**config.mk**
```make
export PLATFORM = ihp-sg13g2
export DESIGN_NAME = memory_access_controller
export DESIGN_NICKNAME = d
export VERILOG_FILES = /design/src/rtl/memory_access_controller.sv
export SDC_FILE = /design/constraint.sdc
export NUM_CORES = 1
export LEC_CHECK = 0
export ABC_AREA = 0
export ABC_CLOCK_PERIOD_IN_PS = 2400
export BUFFER_PORTS_ARGS = -buffer_cell sg13g2_buf_2
export CORE_MARGIN = 22
export CORE_UTILIZATION = 50
export CTS_BUF_LIST = sg13g2_buf_8
export DETAILED_ROUTE_END_ITERATION = 10
export GPL_ROUTABILITY_DRIVEN = 0
export GPL_TIMING_DRIVEN = 0
export PLACE_DENSITY = 0.89
export SYNTH_ARGS = -nofsm -noshare
export SYNTH_HDL_FRONTEND = slang
export SYNTH_SLANG_ARGS = --single-unit
```
**constraint.sdc**
```tcl
create_clock -name clk -period 2.4 [get_ports clk]
set_clock_uncertainty 0.15 [all_clocks]
set_input_delay 0.48 -clock clk [delete_from_list [all_inputs] [get_ports clk]]
set_output_delay 0.48 -clock clk [all_outputs]
set_load 0.03 [all_outputs]
```
**src/rtl/memory_access_controller.sv**
```systemverilog
// memory_access_controller: single-transaction req/ack memory sequencer between control unit and memory, with timeout and registered outputs
module memory_access_controller #(
    parameter int ADDR_WIDTH = 12,
    parameter int DATA_WIDTH = 16,
    parameter int TIMEOUT    = 15
) (
    input  logic                  clk,
    input  logic                  reset,
    input  logic                  cpu_rd,
    input  logic                  cpu_wr,
    input  logic [ADDR_WIDTH-1:0] cpu_addr,
    input  logic [DATA_WIDTH-1:0] cpu_wdata,
    output logic                  cpu_busy,
    output logic                  cpu_done,
    output logic                  cpu_err,
    output logic [DATA_WIDTH-1:0] rdata_out,
    output logic                  mem_req,
    output logic                  mem_we,
    output logic [ADDR_WIDTH-1:0] mem_addr,
    output logic [DATA_WIDTH-1:0] mem_wdata,
    input  logic                  mem_ack,
    input  logic [DATA_WIDTH-1:0] mem_rdata
);
    typedef enum logic [1:0] {IDLE, ACCESS, DONE} state_t;
    localparam logic [7:0] LAST = 8'(TIMEOUT - 1);
    state_t state, state_n;
    logic [7:0] cnt, cnt_n;
    logic req_n, we_n, done_n, err_n;
    logic [ADDR_WIDTH-1:0] addr_n;
    logic [DATA_WIDTH-1:0] wdata_n, rdata_n;
    always_ff @(posedge clk or posedge reset) begin
        if (reset) begin
            state     <= IDLE;
            cnt       <= '0;
            cpu_busy  <= 1'b0;
            cpu_done  <= 1'b0;
            cpu_err   <= 1'b0;
            rdata_out <= '0;
            mem_req   <= 1'b0;
            mem_we    <= 1'b0;
            mem_addr  <= '0;
            mem_wdata <= '0;
        end else begin
            state     <= state_n;
            cnt       <= cnt_n;
            cpu_busy  <= state_n != IDLE;
            cpu_done  <= done_n;
            cpu_err   <= err_n;
            rdata_out <= rdata_n;
            mem_req   <= req_n;
            mem_we    <= we_n;
            mem_addr  <= addr_n;
            mem_wdata <= wdata_n;
        end
    end
    always_comb begin
        state_n = state;
        cnt_n   = cnt;
        req_n   = mem_req;
        we_n    = mem_we;
        addr_n  = mem_addr;
        wdata_n = mem_wdata;
        rdata_n = rdata_out;
        done_n  = 1'b0;
        err_n   = 1'b0;
        case (state)
            IDLE: if (cpu_rd || cpu_wr) begin
                state_n = ACCESS;
                cnt_n   = '0;
                req_n   = 1'b1;
                we_n    = cpu_wr;
                addr_n  = cpu_addr;
                wdata_n = cpu_wdata;
            end
            ACCESS: if (mem_ack) begin
                state_n = DONE;
                req_n   = 1'b0;
                done_n  = 1'b1;
                rdata_n = mem_we ? rdata_out : mem_rdata;
            end else if (cnt == LAST) begin
                state_n = DONE;
                req_n   = 1'b0;
                done_n  = 1'b1;
                err_n   = 1'b1;
            end else begin
                cnt_n = cnt + 8'd1;
            end
            default: state_n = IDLE;
        endcase
    end
endmodule
```
**After elaboration in Yosys (flattened, before gate mapping)**

Index checks and enable logic that the tools add are counted.

- Register bits: 59
- Input port bits: 49
- Output and inout bits: 49
- Word-level logic and storage cells: 43

- Add/sub/neg operators: 1
- Equality and inequality tests: 6
- Muxes and demuxes: 17
- Bitwise operators: 1
- Reduce and logical (&&, ||, !) cells: 8

Operator list:

| kind | count |
|---|---|
| $mux 8 | 3 |
| $pmux 8 s2 | 1 |
| $add 8x1->8 const B | 1 |
| $eq 8x4->1 const B | 1 |
| $mux 1 | 8 |
| $mux 2 | 3 |
| $ne 2x2->1 const B | 3 |
| $reduce_and 3->1 | 2 |
| $pmux 2 s2 | 1 |
| $reduce_and 4->1 | 1 |
| $reduce_bool 2->1 | 2 |
| $ne 3x3->1 const B | 1 |
| $eq 2x1->1 const B | 1 |
| $logic_not 2->1 | 1 |
| $pmux 1 s2 | 1 |
| $reduce_and 2->1 | 1 |
| $logic_or 1x1->1 | 1 |
| $not 1->1 | 1 |

**Logic depth before layout (Yosys ltp)**

- Depth after elaboration: 5
- Depth in mapped cells: 5
- Mapped depth without buffers: 4

**Worst setup path after synthesis**

OpenSTA, ideal clock, no wires.

- Kind: input to register
- Start: in mem_ack
- End: reg rdata_out[0]
- Library setup time: 122 ps
- Arrival time: 1081 ps
- Required time: 2128 ps
- Slack: 1047 ps
- Stages: 4
- Buffers on the path: 1
- Cell sequence: inv_1 nor3_2 buf_8 mux2_1

- Longest elaborated chain between the ends: 1

Ends and longest elaborated chain:

| what | line | text |
|---|---|---|
| start: declaration | 21 | `input logic mem_ack,` |
| $reduce_and 3->1 (no line) | n/a |  |
| end signal: assignment | 49 | `rdata_out <= rdata_n;` |
| end: declaration | 16 | `output logic [DATA_WIDTH-1:0] rdata_out,` |

No other way between the ends.
A chain may end at the register's enable or synchronous reset.

**Final worst setup path**

- Start: in cpu_wr
- End: reg mem_wdata[13]

- Longest elaborated chain between the ends: 2

Ends and longest elaborated chain:

| what | line | text |
|---|---|---|
| start: declaration | 10 | `input logic cpu_wr,` |
| $logic_or 1x1->1 | 67 | `IDLE: if (cpu_rd \|\| cpu_wr) begin` |
| $reduce_and 2->1 (no line) | n/a |  |
| end signal: assignment | 53 | `mem_wdata <= wdata_n;` |
| end: declaration | 20 | `output logic [DATA_WIDTH-1:0] mem_wdata,` |

No other way between the ends.

==> flow_summary.toml <==
[status]
outcome = "complete, but fails checks"
failed_checks = "fanout limit"

[sta]
worst_slew_margin_pct = 85.82
timing.hold.ws_ns = 0.1470
final.min_clock_period_ns = 1.665
drv_fanout = 1
tns_setup_ns = 0
achievable-frequency_ghz = 0.6006
slew_violations = 0
finalHoldViolCount = 0
worst_pin_slew_ns = 0.3556
report.final.setup_viol = 0
post-route-period-util_pct = 69.38
rsz_0062_raised_after_global_routing = "no"

[clock_tree]
cts-buffers-inserted = 17
post_cts.resized_instances = 0
ctsLongestPathBuffers = 2
cts_num_sinks = 58
htreeDepth = 4
clock_tree.root_cell = "buf_8"
tritoncts = "built"
cts.reportedPaths.clkPinSlew_ns = 0.03
post-cts-setup-buffers = 0
ctsHoldBuffers = 0
clock_latency_ns = 0.22

[placed_design]
portBuffers = 97
place.detailed.hpwl_mm = 6.921

[pwr]
p_int_mw = 2.998
power.net_switching_mw = 1.099
netSwitchingFraction_pct = 26.82
pwr-share-clk_pct = 19.3
power_density_cells_mw_per_mm2 = 724.5
p_leak_nw = 212.8
vdd.ir_drop.worst_v = 0.004877
pwr-share-comb_pct = 31.2
seqPwrFrac_pct = 49.5

[logic_synthesis]
synth_comb_area_leader = "multiplexers"
yosys.area_share.xor_xnor_pct = 2.057
netlist_instances = 158
synth_top_cell_area_share_pct = 67.12
basic_gate_share_of_the_synthesized_area_counting_and_or_nand_and_nor_cells_pct = 6.772
dominant_cells_by_area_after_synthesis = "dfrbpq_1 67%, mux2_1 18%, mux2_2 2.8%"
mappedNetlistNets = 207
synth.distinct_cells = 21
muxShareOfSynthArea_pct = 20.40
synthesis.area_mm2 = 0.004233
synth_compound_area_share_pct = 0.6429
syn-mean-instance-area_um2 = 26.79
synth_seq_area_share_pct = 67.12
synth.largest_area_cell = "dfrbpq_1"
synth-main-ff-cell = "dfrbpq_1"
synth-seq-cells = 58
yosys_warnings = 1

[drt]
total_iterations_of_the_first_detailed_routing_run = 4
wl_per_cell_um = 29.44
post_drt_via_cell_ratio = 5.389
wl_mm = 8.626
drt.antenna.violating_nets = 0
dr_wl_metal4_um = 142
num_vias = 1579
detail_route.drc_violations = 0
metal3_routed_wirelength_mm = 3.833
first_iter_violations = 54
metal2Wirelength_mm = 4.650

[floorplanning]
core_region_area_mm2 = 0.008317
boundary_pin_count = 98
chipWidth_um = 136.0
std_cell_rows = 24
die_height_um = 136.0
floorplan.die_area_mm2 = 0.01850
start_util_pct = 50.89
tapcell_cnt = 0

[min_path]
hold_path_class = "reg -> reg"
hold_startpoint = "cpu_done"

[critical_path]
type_of_element_launching_the_critical_path = "input port"
arrival_ns = 1.61
critical_path.reg2reg.startpoint = "cpu_done"
cp-end-kind = "register"
cp.required_ns = 2.35
worstPathMaxFanout = 8
worst-setup-path-type = "in -> reg"
timing.critical_path.from = "cpu_wr"

[finish]
finalCoreUtilization_pct = 68.00
post_route_cells_drive_above_1_share_pct = 44.03
fin_nets = 338
insertedDiodeCount = 0
area_growth_syn_to_layout_pct = 33.60

[flow_run]
max_cap_violations = 0

[grt]
grt.overflow.total = 0
number_of_global_route_vias_before_repair = 1807
grt_first_pass_wirelength_mm = 12.72
grt_antenna_before_repair = 0
grt_use_total_pct = 6.708
grt_start_max_net_pins = 17
-- through the flow --
step                worst slack (ns)  power (mW)  instances  instance area, um^2
detailed placement            0.5011       3.333        270                 5222
CTS                           0.7329       4.143        293                 5655
floorplan                     0.5451       2.858        158                 4233
global placement              0.1692       3.286        255                 5113
finish                        0.7349       4.098        293                 5655
global route                  0.6767       4.270        293                 5655
-- layer usage --
layer | GRT usage (%) | vias to the layer above | share of wire (%)
Metal5 | 0 | - | 0
Metal4 | 0 | 0 | 1.6
Metal3 | 10.59 | 11 | 44
Metal2 | 17.06 | 707 | 54
Metal1 | - | 861 | -
-- synthesized netlist by cell type (2+ instances only) --
cell / instances
nor2_1: 10
nor3_1: 4
xnor2_1: 6
dfrbpq_1: 58
mux2_1: 41
nor4_1: 3
inv_1: 8
buf_2: 4
mux2_2: 6
a21oi_1: 3
buf_8: 2
nand2_1: 3
nand3_1: 2
-- path summary, 6_finish.rpt --
path	slack (ns)	depth (start not counted)	endpoint
min in group asynchronous	0.45	3	rdata_out[3]
max in group asynchronous	1.06	5	mem_wdata[5]
max reg2reg	0.83	6	rdata_out[10]
min	0.15	1	cpu_busy
min reg2reg	0.15	1	cpu_busy
max	0.73	8	mem_wdata[13]
-- final cells by class --
type / count / area, um^2
buffer: 6 / 83.46
clock buffer: 17 / 401.0
clock inverter: 6 / 32.66
fill: 370 / 2662
inverter: 8 / 43.55
multi-input combinational: 86 / 1265
sequential: 58 / 2841
timing repair buffer: 112 / 988.8
-- registers in the layout, summed over array words and instances, names as in the netlist, 8 cells and up --
signal and count:
mem_addr 12, rdata_out 16, cnt 8, mem_wdata 16
-- power groups by stage --
stage               logic (mW)  clock network [mW]  registers [mW]
floorplan                0.473                   0            2.39
global placement          1.26                   0            2.02
detailed placement        1.30                   0            2.04
CTS                       1.30               0.809            2.03
global route              1.36               0.848            2.06
finish                    1.28               0.791            2.03
-- cells in the final DEF, fill, tap and decap left out --
cell / n
nor4_1: 3
nand2_1: 3
mux2_1: 41
a21oi_1: 3
mux2_2: 6
nor3_1: 4
or4_1: 1
nor3_2: 1
nor2_1: 10
buf_2: 101
dfrbpq_1: 58
nand2b_1: 1
inv_1: 14
buf_1: 15
xnor2_1: 6
nand3_1: 2
or3_2: 1
nand3b_1: 1
buf_8: 19
nand4_1: 1
nand2b_2: 1
or3_1: 1
-- logic make-up (layout without fill, tap and decap cells) --
logic type	count (synthesis)	count (layout)
AND/OR/NAND/NOR	30	30
buffers and inverters	14	149
multiplexers	47	47
flip-flops	58	58
AO/OA/AOI/OAI	3	3
XOR/XNOR	6	6
-- critical path, cell delays in order --
cell and delay (ns):
buf_2 0.06, nor2_1 0.05, nor3_1 0.10, buf_2 0.12, buf_1 0.20, buf_2 0.15, buf_1 0.22, mux2_1 0.22
(Power assumes the default switching activity.)
